<file path="src/rtl/uart_tx_arbiter_pkg.sv">
// Shared types for the UART TX arbiter: FSM state encoding and default byte width.
package uart_pkg;

  typedef enum logic [1:0] {
    IDLE      = 2'd0,
    LOAD      = 2'd1,
    START     = 2'd2,
    WAIT_DONE = 2'd3
  } uart_arb_state_e;

  localparam int UART_DATA_W = 8;

endpackage

</file>
<file path="src/rtl/uart_tx_arbiter_rr_pick.sv">
// Combinational round-robin picker: first asserted request at or after ptr_i,
// wrapping modulo NUM_REQ.
module rr_pick #(
  parameter  int NUM_REQ = 4,
  localparam int IDX_W   = $clog2(NUM_REQ)
) (
  input  logic [NUM_REQ-1:0] req_i,
  input  logic [IDX_W-1:0]   ptr_i,
  output logic               found_o,
  output logic [IDX_W-1:0]   idx_o
);

  // Scan from the farthest offset down so the nearest hit to ptr_i wins last.
  always_comb begin
    found_o = 1'b0;
    idx_o   = '0;
    for (int i = NUM_REQ - 1; i >= 0; i--) begin
      int k;
      k = int'(ptr_i) + i;
      if (k >= NUM_REQ) k = k - NUM_REQ;
      if (req_i[k]) begin
        found_o = 1'b1;
        idx_o   = IDX_W'(k);
      end
    end
  end

endmodule

</file>
<file path="src/rtl/uart_tx_arbiter.sv">
// Round-robin sharing of one UART transmitter among NUM_REQ byte sources.
// Optional watchdog on the end-of-frame wait: define UART_ARB_TIMEOUT_EN.
module uart_tx_arbiter
  import uart_pkg::*;
#(
  parameter  int NUM_REQ        = 4,
  parameter  int DATA_W         = UART_DATA_W,
  parameter  int TIMEOUT_CYCLES = 4096,
  localparam int IDX_W          = $clog2(NUM_REQ)
) (
  input  logic                      clk_i,
  input  logic                      rst_ni,
  input  logic [NUM_REQ-1:0]        req_valid_i,
  input  logic [NUM_REQ*DATA_W-1:0] req_data_i,
  output logic [NUM_REQ-1:0]        req_ready_o,
  output logic [DATA_W-1:0]         tx_data_o,
  output logic                      tx_byte_ready_o,
  output logic                      tx_t_byte_o,
  input  logic                      tx_done_i,
  output logic [IDX_W-1:0]          grant_id_o,
`ifdef UART_ARB_TIMEOUT_EN
  output logic                      timeout_o,
`endif
  output logic                      busy_o
);

  if (NUM_REQ < 2 || NUM_REQ > 8) begin : g_bad_num_req
    $error("uart_tx_arbiter: NUM_REQ must be 2..8");
  end
  if (TIMEOUT_CYCLES < 1) begin : g_bad_timeout
    $error("uart_tx_arbiter: TIMEOUT_CYCLES must be >= 1");
  end

  uart_arb_state_e   state_q, state_d;
  logic [IDX_W-1:0]  rr_ptr_q, rr_ptr_d;
  logic [IDX_W-1:0]  grant_q, grant_d;
  logic [DATA_W-1:0] hold_q, hold_d;
  logic              found;
  logic [IDX_W-1:0]  win;
  logic [IDX_W-1:0]  ptr_after;

  rr_pick #(.NUM_REQ(NUM_REQ)) u_pick (
    .req_i   (req_valid_i),
    .ptr_i   (rr_ptr_q),
    .found_o (found),
    .idx_o   (win)
  );

  assign ptr_after = (grant_q == IDX_W'(NUM_REQ - 1)) ? '0 : grant_q + 1'b1;

`ifdef UART_ARB_TIMEOUT_EN
  localparam int CNT_W = $clog2(TIMEOUT_CYCLES + 1);
  logic [CNT_W-1:0] cnt_q, cnt_d;
`endif

  always_comb begin
    state_d         = state_q;
    rr_ptr_d        = rr_ptr_q;
    grant_d         = grant_q;
    hold_d          = hold_q;
    req_ready_o     = '0;
    tx_byte_ready_o = 1'b0;
    tx_t_byte_o     = 1'b0;
`ifdef UART_ARB_TIMEOUT_EN
    cnt_d           = cnt_q;
    timeout_o       = 1'b0;
`endif
    unique case (state_q)
      IDLE: begin
        // No accept pulse while reset is asserted: the byte would be lost.
        if (found && rst_ni) begin
          req_ready_o[win] = 1'b1;
          hold_d           = req_data_i[int'(win)*DATA_W +: DATA_W];
          grant_d          = win;
          state_d          = LOAD;
        end
      end
      LOAD: begin
        tx_byte_ready_o = 1'b1;
        state_d         = START;
      end
      START: begin
        tx_t_byte_o = 1'b1;
        state_d     = WAIT_DONE;
`ifdef UART_ARB_TIMEOUT_EN
        cnt_d       = '0;
`endif
      end
      WAIT_DONE: begin
        if (tx_done_i) begin
          state_d  = IDLE;
          rr_ptr_d = ptr_after;
        end
`ifdef UART_ARB_TIMEOUT_EN
        else if (cnt_q == CNT_W'(TIMEOUT_CYCLES)) begin
          timeout_o = 1'b1;
          state_d   = IDLE;
          rr_ptr_d  = ptr_after;
        end else begin
          cnt_d = cnt_q + 1'b1;
        end
`endif
      end
      default: state_d = IDLE;
    endcase
  end

  always_ff @(posedge clk_i) begin
    if (!rst_ni) begin
      state_q  <= IDLE;
      rr_ptr_q <= '0;
      grant_q  <= '0;
      hold_q   <= '0;
`ifdef UART_ARB_TIMEOUT_EN
      cnt_q    <= '0;
`endif
    end else begin
      state_q  <= state_d;
      rr_ptr_q <= rr_ptr_d;
      grant_q  <= grant_d;
      hold_q   <= hold_d;
`ifdef UART_ARB_TIMEOUT_EN
      cnt_q    <= cnt_d;
`endif
    end
  end

  assign tx_data_o  = hold_q;
  assign grant_id_o = grant_q;
  assign busy_o     = (state_q != IDLE);

endmodule

</file>
<file path="config.mk">
export PLATFORM = ihp-sg13g2
export DESIGN_NAME = uart_tx_arbiter
export DESIGN_NICKNAME = d
export VERILOG_FILES = /design/src/rtl/uart_tx_arbiter_pkg.sv /design/src/rtl/uart_tx_arbiter_rr_pick.sv /design/src/rtl/uart_tx_arbiter.sv
export SDC_FILE = /design/constraint.sdc
export NUM_CORES = 1
export LEC_CHECK = 0
export BUFFER_PORTS_ARGS = -buffer_cell sg13g2_buf_2
export CORE_MARGIN = 35
export CORE_UTILIZATION = 40
export CTS_BUF_LIST = sg13g2_buf_8
export DETAILED_ROUTE_END_ITERATION = 7
export PLACE_DENSITY = 0.76
export SLEW_MARGIN = 40
export SYNTH_ARGS = -nofsm -noshare
export SYNTH_HDL_FRONTEND = slang
export SYNTH_HIERARCHICAL = 1
export SYNTH_SLANG_ARGS = --single-unit
</file>
<file path="constraint.sdc">
create_clock -name clk_i -period 3.4 [get_ports clk_i]
set_clock_uncertainty 0.2 [all_clocks]
set_input_delay 0.17 -clock clk_i [delete_from_list [all_inputs] [get_ports clk_i]]
set_output_delay 0.17 -clock clk_i [all_outputs]
set_load 0.02 [all_outputs]
</file>
Yosys cells after proc, flatten, opt, wreduce, memory -nomap -nowiden. Index checks and enable logic that the tools add are counted.

Bits in registers: 14. Latch bits: 0. Memory bits (writable): 0. Memory bits (read-only): 0. Input bits: 39. Output and inout port bits: 17. Logic and storage cells: 70. Memories: 0.

Add/sub/neg operators: 8. $mul: 0. Div/mod/pow operators: 0. $lt $le $gt $ge: 10. Equal/unequal tests: 6. Shift-type cells: 1. Multiplexer cells: 34. Bitwise logic cells: 0. Reduce and logical (&&, ||, !) cells: 7.

Operator list (number): less-than comparator 32 x 4 -> 1 bit, second input constant (4); 2-to-1 mux 32 bit (4); >= comparator 32 x 4 -> 1 bit, second input constant (3); subtractor 32 x 4 -> 32 bit, second input constant (3); indexed part select 32 x 6 -> 8 bit (1); 2-to-1 mux 1 bit (15); 2-to-1 mux 2 bit (7); binary-select mux 1 bit (select 2 bit) (4); 2-to-1 mux 4 bit (2); one-hot mux 2 bit (4 select lines) (1); adder 2 x 2 -> 3 bit, second input constant (2); == test 2 bit, second input constant (3); AND reduction 2 bit (3); != test 2 bit, second input constant (2); subtractor 2 x 3 -> 4 bit, second input constant (1); adder 2 x 1 -> 3 bit, second input constant (1); >= comparator 2 x 3 -> 1 bit, second input constant (1); less-than comparator 2 x 3 -> 1 bit, second input constant (1); adder 2 x 1 -> 2 bit, second input constant (1); demux 1 bit (select 2 bit) (1); == test 2 x 1 -> 1 bit, second input constant (1); >= comparator 2 x 1 -> 1 bit, second input constant (1); logical AND 1 bit (2); zero test 2 bit (1); nonzero test 2 bit (1).

Longest topological paths before layout. Gate-level depths: netlist of run 1.

Word-level depth: 16. Mapped depth: 7. Depth with buffers taken out: 6.

Cells and area by module. Netlist of run 1, hierarchy kept.

Modules (own cells, without submodules): uart_tx_arbiter (times used 1, cells an instance 84, area an instance 1569.5 sq um, seq. area each 685.8 sq um); rr_pick (times used 1, cells an instance 12, area an instance 130.6 sq um, seq. area each 0.0 sq um).

Least setup slack after synthesis of run 1. OpenSTA, ideal clock, no wires.

Path type: reg2out. Start point: register rr_ptr_q[1]. End point: output req_ready_o[1]. Arrival time: 1.247 ns. Required time: 3.030 ns. Slack: 1.783 ns. Cell stages (with the launch flop): 6. Path buffers: 1. Cells stage by stage: dfrbpq_1 nor2b_2 a221oi_1 buf_8 inv_1 nor4_1.

Word-level cells in the longest chain between the ends: 16. Elaborated cells on any way between the ends: 43. Those cells by class: 7 x add/sub; 6 x order compare; 28 x mux; 2 x reduce/logical.

RTL lines: start, declared (RTL line uart_tx_arbiter.sv:35) `logic [IDX_W-1:0] rr_ptr_q, rr_ptr_d;`; start signal, assigned (RTL line uart_tx_arbiter.sv:119) `rr_ptr_q <= rr_ptr_d;`; adder 2 x 2 -> 3 bit (RTL line uart_tx_arbiter_rr_pick.sv:19) `k = int'(ptr_i) + i;`; subtractor 32 x 4 -> 32 bit / >= comparator 32 x 4 -> 1 bit (equally long branches) (RTL line uart_tx_arbiter_rr_pick.sv:20) `if (k >= NUM_REQ) k = k - NUM_REQ;`; 2-to-1 mux 32 bit (RTL line uart_tx_arbiter_rr_pick.sv:20); binary-select mux 1 bit (select 2 bit) (RTL line uart_tx_arbiter_rr_pick.sv:21) `if (req_i[k]) begin`; 2-to-1 mux 1 bit (not written as such) (2 in a row) (RTL line uart_tx_arbiter_rr_pick.sv:21); 2-to-1 mux 2 bit (3 in a row) (RTL line uart_tx_arbiter_rr_pick.sv:21); 2-to-1 mux 2 bit * (RTL line uart_tx_arbiter_rr_pick.sv:21); via win[0] (RTL line uart_tx_arbiter.sv:39) `logic [IDX_W-1:0] win;`; less-than comparator 2 x 3 -> 1 bit (not written as such) / >= comparator 2 x 1 -> 1 bit (equally long branches) (RTL line uart_tx_arbiter.sv:72) `req_ready_o[win] = 1'b1;`; logical AND 1 bit (not written as such) (RTL line uart_tx_arbiter.sv:72); 2-to-1 mux 1 bit (not written as such) (RTL line uart_tx_arbiter.sv:72); demux 1 bit (select 2 bit) * (RTL line uart_tx_arbiter.sv:72); 2-to-1 mux 4 bit * (RTL line uart_tx_arbiter.sv:71) `if (found && rst_ni) begin`; 2-to-1 mux 4 bit * (RTL line uart_tx_arbiter.sv:68) `unique case (state_q)`; end, declared (RTL line uart_tx_arbiter.sv:15) `output logic [NUM_REQ-1:0] req_ready_o,`.

The timed path passes the listed nets; every way through them passes the cells marked *. The select of a mux whose other input is x is not followed.

Final worst setup path of run 1.
Start point: register rr_ptr_q[1]. End point: output req_ready_o[2].

The elaborated chain is that of the path after synthesis.

==> results of run 1 <==
==> logic make-up after synthesis <==
logic type      count (synthesis)  synth area share
simple gates                   42             0.222
mux                             8             0.179
xor+xnor                        1           0.00854
flops                          14             0.403
compound gates                 21             0.118
buf+inv                         9            0.0640
other cells                     1           0.00427
==> Yosys cell counts (3+ instances only) <==
master and count:
nor2_1 5, mux4_1 8, nand3_1 11, nand2_1 10, inv_1 3, o21ai_1 13
a21oi_1 6, nand2b_1 3, dfrbpq_1 14
==> sequential cells by signal (all words and copies together), names as in the netlist <==
signal	flops
state_q	2
grant_id_o	2
rr_ptr_q	2
tx_data_o	8
==> per-layer routing <==
| layer | vias up | track usage | wire length (µm) |
|---|---|---|---|
| Metal4 | 0 | 0 | 82 |
| Metal2 | 417 | 0.121 | 3450 |
| Metal3 | 17 | 0.0478 | 1850 |
| Metal5 | - | 0 | 0 |
| Metal1 | 500 | - | - |
==> stage by stage <==
stage,hold WS [ns],power (mW)
after global routing,0.0365,0.467
after global placement,0.0829,0.347
after floorplan,0.108,0.313
after detailed placement,0.0868,0.351
final,0.0349,0.450
after CTS,0.0292,0.453
==> cell type report <==
cell class                      count  area [µm²]  share of cell area
Inverter                            4        23.6              0.0102
Sequential cell                    14         686               0.296
Tie cell                           14         102              0.0439
Multi-Input combinational cell     72         898               0.388
Timing Repair Buffer               60         535               0.231
Clock buffer                        3        70.8              0.0306
==> power breakdown <==
part	total [mW]	switching (mW)	internal, mW
clock network	0.104	0.0384	0.0651
logic	0.0967	0.0488	0.0479
registers	0.250	0.00691	0.243
total	0.450	0.0941	0.356
==> worst max-delay path by stage <==
stage / to / cells after the start / slack [ns]
2_1_floorplan: req_ready_o[1] / 5 / 1.78
3_3_place_gp: req_ready_o[2] / 7 / 1.52
6_report: req_ready_o[2] / 7 / 1.26
4_1_cts: req_ready_o[2] / 7 / 1.26
5_1_grt: req_ready_o[3] / 7 / 1.09
3_5_place_dp: req_ready_o[2] / 7 / 1.41
==> flow_metrics.env, run 1 <==
export IMPL_grt_start_max_net_pins=9
export IMPL_yosysTopAreaCell="dfrbpq_1"
export IMPL_period_minus_slack_ns=2.14
export IMPL_clk_pin_slew_ns=0.03
export IMPL_crit_required_ns=3.03
export IMPL_ys_seq_elements=14
export IMPL_worst_pin_slew_ns=0.680
export IMPL_final_cell_count_no_fill=167
export IMPL_fp_row_count=16
export IMPL_hold_class="input port to register"
export IMPL_routed_wl_mm=5.38
export IMPL_p_per_area_nw_per_um2=194
export IMPL_rr_endpoint="tx_data_o[1]"
export IMPL_min_delay_path_depth=2
export IMPL_syn_avg_cell_area_um2=17.7
export IMPL_start_util=0.434
export IMPL_die_w_um=135
export IMPL_drtIter0Drc=59
export IMPL_synth_cell_types=26
export IMPL_cts_sinks=14
export IMPL_rrSetupSlack_ns=1.43
export IMPL_cts_hold_buffers=0
export IMPL_clock_fmax_ghz=0.468
export IMPL_crit_type="register to output pin"
export IMPL_reg2reg_depth=6
export IMPL_hold_start="rst_ni"
export IMPL_placed_cell_area_um2=2240
export IMPL_design_area_um2=2320
export IMPL_firstDrtPassIters=4
export IMPL_via_per_inst=5.59
export IMPL_relSlewSlack=0.729
export IMPL_setup_worst_path_end_class="output pin"
export IMPL_timing_rr_start="rr_ptr_q[1]"
export IMPL_path_cells="nor2b_2 > a21oi_1 > a221oi_1 > buf_1 > nand3_1 > nor2_1 > buf_2"
export IMPL_final_nets=208
export IMPL_taps=0
export IMPL_rsz0062_at_grt="false"
export IMPL_status="finished, final reports clean"
export IMPL_path_max_fanout=8
export IMPL_antenna_found_initial=0
export IMPL_cts_buffers=3
export IMPL_grt_pass1_vias=967
export IMPL_dieArea_um2=18300
export IMPL_synth_top_cell_area_share=0.403
export IMPL_drive_above_1_share=0.371
export IMPL_hold_viol_final=0
export IMPL_cts_tree="built"
export IMPL_drtAntennaViolNets=0
export IMPL_syn2layout_area_growth_pct=36.2
export IMPL_final_common_cell="buf_2"
export IMPL_setup_ws_ns=1.26
export IMPL_ys_top_cells_by_area="dfrbpq_1 (40%), mux4_1 (18%), o21ai_1 (6.9%)"
export IMPL_clock_latency_ns=0.13
export IMPL_pre_cts_slack_ns=1.41
export IMPL_leakage_nw=110
export IMPL_die_h_um=135
export IMPL_clockBufferDepth=2
export IMPL_wl_per_cell_um=32.2
export IMPL_critical_path_max_stage_delay_ns=0.47
export IMPL_slowest_stage="a221oi_1"
export IMPL_cpLargestDelayFamily="compound AO/OA/AOI/OAI gates"
export IMPL_cts_resized=0
export IMPL_setup_viol=0
export IMPL_place_gp_congestion=0.545
export IMPL_syn_inst=96
export IMPL_final_util=0.591
export IMPL_synthFlopType="dfrbpq_1"
export IMPL_grt_pass1_wl_mm=7.62
export IMPL_mostFrequentLayoutCells="buf_2 (55), dfrbpq_1 (14), tiehi (14)"
export IMPL_htreeDepth=1
export IMPL_power_ir_vdd_worst_uv=2200
export IMPL_drc_errors=0
export IMPL_cp_arrival_ns=1.77
export IMPL_fanout_violations=0
export IMPL_drv_cap=0
export IMPL_io_pin_count=56
export IMPL_slew_violations=0
export IMPL_postCtsSetupRepairBufs=0
export IMPL_crit_path_start_kind="register"
export IMPL_diodes=0
export IMPL_cts_root_buffer="buf_8"
export IMPL_grt_use_total=0.0401
export IMPL_dp_hpwl_mm=4.77
export IMPL_fin_crit_sh=0.629
export IMPL_ys_warn_count=4
export IMPL_path_buf_inv=2
export IMPL_overflow=0
export IMPL_hold_end="state_q[1]"
export IMPL_ys_seq_area_frac=0.403
export IMPL_tns_ns=0
export IMPL_dp_cells=164
export IMPL_num_fill_cells=232
export IMPL_worstSetupStartpoint="rr_ptr_q[1]"
export IMPL_place_port_buffers=55
export IMPL_vias=934
export IMPL_core_area_um2=3920
export IMPL_syn_area_um2=1700
Note: power is estimated with default switching activity, not from simulation.
==> inputs of run 2 (changes only) <==
==> constraint.sdc (replaced) <==
create_clock -name clk_i -period 2 [get_ports clk_i]
set_clock_uncertainty 0.2 [all_clocks]
set_input_delay 0.1 -clock clk_i [delete_from_list [all_inputs] [get_ports clk_i]]
set_output_delay 0.1 -clock clk_i [all_outputs]
set_load 0.02 [all_outputs]
==> flow_metrics.env, run 2 (synthesized netlist as in run 1, its figures left out) <==
export IMPL_status="finished, final reports clean"
export IMPL_taps=0
export IMPL_wl_metal4_um=147
export IMPL_routed_top_layer="Metal4"
export IMPL_die_w_um=135
export IMPL_final_common_cell="buf_2"
export IMPL_p_per_area_nw_per_um2=323
export IMPL_crit_path_start_kind="register"
export IMPL_grt_use_total=0.0394
export IMPL_leakage_nw=110
export IMPL_period_minus_slack_ns=1.69
export IMPL_dieArea_um2=18300
export IMPL_dp_hpwl_mm=4.70
export IMPL_setup_viol=0
export IMPL_start_util=0.434
export IMPL_clockBufferDepth=2
export IMPL_power_ir_vdd_worst_uv=3150
export IMPL_place_gp_congestion=0.557
export IMPL_hold_viol_final=0
export IMPL_path_max_fanout=8
export IMPL_drive_above_1_share=0.368
export IMPL_via_per_inst=5.45
export IMPL_clock_latency_ns=0.13
export IMPL_dp_cells=166
export IMPL_setup_ws_ns=0.310
export IMPL_setup_worst_path_end_class="output pin"
export IMPL_worst_pin_slew_ns=0.267
export IMPL_dr_wl_metal3_mm=1.92
export IMPL_cts_buffers=3
export IMPL_largest_reg_flops=8
export IMPL_diodes=0
export IMPL_mostFrequentLayoutCells="buf_2 (56), dfrbpq_1 (14), tiehi (14)"
export IMPL_slew_violations=0
export IMPL_final_util=0.603
export IMPL_tns_ns=0
export IMPL_vias=932
export IMPL_core_area_um2=3920
export IMPL_relSlewSlack=0.893
export IMPL_drtAntennaViolNets=0
export IMPL_fin_crit_sh=0.845
export IMPL_cts_resized=0
export IMPL_fp_row_count=16
export IMPL_clk_pin_slew_ns=0.03
export IMPL_crit_required_ns=1.70
export IMPL_pre_cts_slack_ns=0.377
export IMPL_grt_pass1_wl_mm=7.59
export IMPL_drc_errors=0
export IMPL_grt_pass1_vias=962
export IMPL_final_nets=212
export IMPL_antenna_found_initial=0
export IMPL_design_power_total_mw=0.765
export IMPL_clock_fmax_ghz=0.592
export IMPL_overflow=0
export IMPL_cts_sinks=14
export IMPL_grt_start_max_net_pins=9
export IMPL_firstDrtPassIters=4
export IMPL_wl_metal2_mm=3.24
export IMPL_cts_tree="built"
export IMPL_syn2layout_area_growth_pct=39.1
export IMPL_cts_root_buffer="buf_8"
export IMPL_drv_cap=0
export IMPL_drtIter0Drc=46
export IMPL_die_h_um=135
export IMPL_final_cell_count_no_fill=171
export IMPL_io_pin_count=56
export IMPL_rsz0062_at_grt="false"
export IMPL_place_port_buffers=55
export IMPL_crit_type="register to output pin"
export IMPL_hold_class="register to register"
export IMPL_num_fill_cells=218
export IMPL_routed_wl_mm=5.31
export IMPL_htreeDepth=1
export IMPL_fanout_violations=0
export IMPL_wl_per_cell_um=31.1
export IMPL_cp_arrival_ns=1.39
run 2: cell count changes in the layout (fill, tap and decap cells not counted), sizes merged:
cell	before	now
buf	63	65
dlygate4sd3	0	2
run 2: layout make-up:
class | count | area, µm² | area share
Inverter | 4 | 23.6 | 0.00998
Sequential cell | 14 | 686 | 0.290
Tie cell | 14 | 102 | 0.0430
Clock buffer | 3 | 70.8 | 0.0299
Timing Repair Buffer | 64 | 584 | 0.247
Multi-Input combinational cell | 72 | 898 | 0.380
run 2: per-layer routing:
layer	track usage	up-vias
Metal2	0.114	405
Metal5	0	-
Metal4	0	0
Metal1	-	509
Metal3	0.0508	18
run 2: worst max-delay path, cell delays in order, from the launching register on:
cell,delay [ns]
dfrbpq_1,0.25
nor2b_2,0.15
a21oi_1,0.04
a221oi_1,0.15
buf_1,0.25
nand3_1,0.18
nor2_1,0.10
buf_2,0.13
run 2: through the flow:
step / hold slack (ns) / instance area [µm²]
2_1_floorplan: 0.0376 / 1790
3_3_place_gp: 0.0836 / 2260
3_5_place_dp: 0.0879 / 2260
4_1_cts: 0.0957 / 2360
5_1_grt: 0.113 / 2360
6_report: 0.0916 / 2360
run 2: timing repair:
item | in CTS | in global routing
setup buffers | 0 | 0
setup endpoints to repair | 0 | 0
hold endpoints to repair | 2 | 0
hold buffers | 2 | 0
run 2: power breakdown:
| part | total, mW | switching, mW | internal, mW |
|---|---|---|---|
| combinational | 0.167 | 0.0835 | 0.0839 |
| clock | 0.172 | 0.0616 | 0.111 |
| sequential | 0.425 | 0.0118 | 0.413 |
run 2: path summary, 6_finish.rpt:
| kind | from | end | slack (ns) | depth (start not counted) |
|---|---|---|---|---|
| hold / removal | tx_data_o[3] | tx_data_o[3] | 0.09 | 2 |
| setup / recovery | rr_ptr_q[1] | req_ready_o[3] | 0.31 | 7 |
| hold reg to reg | tx_data_o[3] | tx_data_o[3] | 0.09 | 2 |
| setup reg to reg | rr_ptr_q[1] | tx_data_o[4] | 0.35 | 8 |
==> inputs of run 3 (changes only) <==
--- a/config.mk
+++ b/config.mk
@@ -5,12 +5,13 @@
 export SDC_FILE = /design/constraint.sdc
 export NUM_CORES = 1
 export LEC_CHECK = 0
+export ABC_AREA = 1
 export BUFFER_PORTS_ARGS = -buffer_cell sg13g2_buf_2
 export CORE_MARGIN = 35
 export CORE_UTILIZATION = 40
 export CTS_BUF_LIST = sg13g2_buf_8
 export DETAILED_ROUTE_END_ITERATION = 7
-export PLACE_DENSITY = 0.76
+export PLACE_DENSITY = 0.75
 export SLEW_MARGIN = 40
 export SYNTH_ARGS = -nofsm -noshare
 export SYNTH_HDL_FRONTEND = slang
==> constraint.sdc (replaced) <==
create_clock -name clk_i -period 1.4 [get_ports clk_i]
set_clock_uncertainty 0.2 [all_clocks]
set_input_delay 0.07 -clock clk_i [delete_from_list [all_inputs] [get_ports clk_i]]
set_output_delay 0.07 -clock clk_i [all_outputs]
set_load 0.02 [all_outputs]
==> flow_metrics.env, run 3 <==
export IMPL_status="finished, violations left"
export IMPL_violations="setup timing"
export IMPL_io_pin_count=56
export IMPL_grt_pass1_wl_mm=9.30
export IMPL_drtIter0Drc=88
export IMPL_pwr_share_comb=0.366
export IMPL_grt_pass1_vias=1419
export IMPL_slew_violations=0
export IMPL_overflow=0
export IMPL_antenna_found_initial=0
export IMPL_cp_arrival_ns=1.31
export IMPL_routed_wl_mm=6.56
export IMPL_fin_crit_sh=1.13
export IMPL_timing_rr_start="rr_ptr_q[0]"
export IMPL_synth_cell_types=24
export IMPL_core_area_um2=4960
export IMPL_drtAntennaViolNets=0
export IMPL_via_per_inst=4.96
export IMPL_hold_class="input port to register"
export IMPL_power_ir_vdd_worst_uv=4010
export IMPL_cts_tree="built"
export IMPL_relSlewSlack=0.919
export IMPL_wl_per_cell_um=24.0
export IMPL_ys_seq_elements=14
export IMPL_clock_latency_ns=0.13
export IMPL_ys_top_cells_by_area="dfrbpq_1 (32%), nand2_1 (12%), nand3_1 (10%)"
export IMPL_setup_ws_ns=-0.175
export IMPL_internal_power_mw=1.00
export IMPL_clock_fmax_ghz=0.635
export IMPL_cts_buffers=3
export IMPL_reg2reg_depth=16
export IMPL_hold_viol_final=0
export IMPL_clockBufferDepth=2
export IMPL_fanout_violations=0
export IMPL_num_fill_cells=280
export IMPL_synthFlopType="dfrbpq_1"
export IMPL_syn_avg_cell_area_um2=12.3
export IMPL_path_max_fanout=8
export IMPL_die_w_um=143
export IMPL_setup_worst_path_end_class="output pin"
export IMPL_clk_pin_slew_ns=0.03
export IMPL_switchingPower_mw=0.348
export IMPL_fp_row_count=18
export IMPL_ys_seq_area_frac=0.319
export IMPL_design_area_um2=3350
export IMPL_dp_hpwl_mm=5.40
export IMPL_ys_warn_count=4
export IMPL_setup_viol=14
export IMPL_taps=0
export IMPL_crit_path_start_kind="register"
export IMPL_cts_sinks=14
export IMPL_rsz0062_at_grt="true"
export IMPL_min_delay_path_depth=5
export IMPL_grt_start_max_net_pins=9
export IMPL_syn_area_um2=2150
export IMPL_grt_use_total=0.0420
export IMPL_synth_top_cell_area_share=0.319
export IMPL_post_synth_top_count_cell="nand2_1"
export IMPL_yosysTopAreaCell="dfrbpq_1"
export IMPL_start_util=0.433
export IMPL_hold_start="req_data_i[5]"
export IMPL_vias=1355
export IMPL_firstDrtPassIters=4
export IMPL_placed_cell_area_um2=2920
export IMPL_crit_required_ns=1.13
export IMPL_worst_pin_slew_ns=0.204
export IMPL_die_h_um=143
export IMPL_dieArea_um2=20500
export IMPL_htreeDepth=1
export IMPL_mostFrequentLayoutCells="buf_2 (51), nand2_1 (28), nand3_1 (24)"
export IMPL_fin_hold_ws_ns=0.00525
export IMPL_drive_above_1_share=0.451
export IMPL_hold_end="tx_data_o[5]"
export IMPL_final_common_cell="buf_2"
export IMPL_largest_reg_flops=8
export IMPL_cts_root_buffer="buf_8"
export IMPL_drc_errors=0
export IMPL_place_port_buffers=55
export IMPL_diodes=0
export IMPL_synth_common_cells="nand2_1 (36), nand3_1 (24), inv_1 (16), nor2_1 (16), dfrbpq_1 (14)"
export IMPL_p_per_area_nw_per_um2=404
export IMPL_final_nets=313
export IMPL_place_gp_congestion=0.510
export IMPL_syn2layout_area_growth_pct=55.7
export IMPL_crit_type="register to output pin"
export IMPL_leakage_nw=125
export IMPL_clkPwrFrac=0.189
export IMPL_p_seq_frac=0.445
export IMPL_syn_inst=174
export IMPL_drv_cap=0
export IMPL_switching_share=0.257
export IMPL_period_minus_slack_ns=1.58
export IMPL_rr_endpoint="tx_data_o[7]"
export IMPL_rrSetupSlack_ns=-0.16
## run 3: cell count changes after synthesis, moves of 4 or more
cell and delta:
nor2_2 +4, nor2b_1 +9, mux4_1 -8, nand2_1 +26, nor3_2 +9, nand3_1 +13, o21ai_1 -11, nand2_2 +10
nor2_1 +11, inv_1 +13, a21oi_1 +6
## run 3: layer usage
metal / vias up / GRT usage / routed length, µm
Metal1: 754 / - / -
Metal2: 568 / 0.107 / 3580
Metal3: 33 / 0.0638 / 2770
Metal4: 0 / 0.00177 / 215
Metal5: - / 0 / 0
## run 3: final cells by class
type / count / area, µm² / area share
clock buffers: 3 / 70.8 / 0.0211
clock inverters: 1 / 5.44 / 0.00163
inverters: 18 / 122 / 0.0363
multi-input cells: 134 / 1310 / 0.390
flip-flops and latches: 14 / 688 / 0.206
tie cells: 14 / 102 / 0.0304
repair buffers: 89 / 1050 / 0.315
## run 3: power groups by stage
stage | logic [mW] | registers (mW) | clock network [mW]
after detailed placement | 0.391 | 0.607 | 0
after global routing | 0.536 | 0.604 | 0.276
after global placement | 0.388 | 0.605 | 0
after CTS | 0.450 | 0.602 | 0.263
final | 0.494 | 0.602 | 0.256
after floorplan | 0.214 | 0.620 | 0
## run 3: worst max-delay path by stage
stage	startpoint	endpoint	slack (ns)	cells past startpoint
after detailed placement	rr_ptr_q[0]	tx_data_o[2]	-0.08	13
after CTS	rr_ptr_q[0]	req_ready_o[0]	-0.16	11
after global routing	rr_ptr_q[0]	req_ready_o[1]	-0.26	12
after global placement	rr_ptr_q[0]	tx_data_o[6]	-0.06	12
final	rr_ptr_q[0]	req_ready_o[1]	-0.18	12
after floorplan	rr_ptr_q[0]	tx_data_o[5]	0.009	14
## run 3: cells by family after synthesis
family	synth area share
AO/OA/AOI/OAI	0.0642
other	0.00338
buffers and inverters	0.103
flip-flops	0.319
AND/OR/NAND/NOR	0.490
XOR/XNOR	0.0203
## run 3: per-stage QoR
stage               TNS [ns]  total power, mW   util  std cells  setup slack (ns)
floorplan                  0            0.834      -        187           0.00916
global placement      -0.343            0.993  0.588        257           -0.0551
detailed placement    -0.644            0.999  0.588        257           -0.0782
CTS                    -1.58             1.32  0.648        271            -0.156
global route           -2.87             1.42  0.674        273            -0.259
finish                 -1.72             1.35  0.674        273            -0.175
## run 3: worst max-delay path, cell delays in order (launching register included)
cell and delay, ns:
dfrbpq_2 0.19, buf_8 0.09, inv_8 0.03, nor2_2 0.04, nor3_2 0.14, nor2_2 0.06, nand2_2 0.04, nand3_1 0.08
nand2_2 0.10, buf_8 0.10, nand3_1 0.12, nor2_2 0.10, buf_8 0.09
## run 3: what timing repair did
item                                   CTS  global route
endpoints found under the hold margin    2             0
setup endpoints to repair               13            14
cloned                                   0             0
setup buffers                           10             2
resized for setup                       18            15
hold buffers                             2             0
pin swaps                               17             9
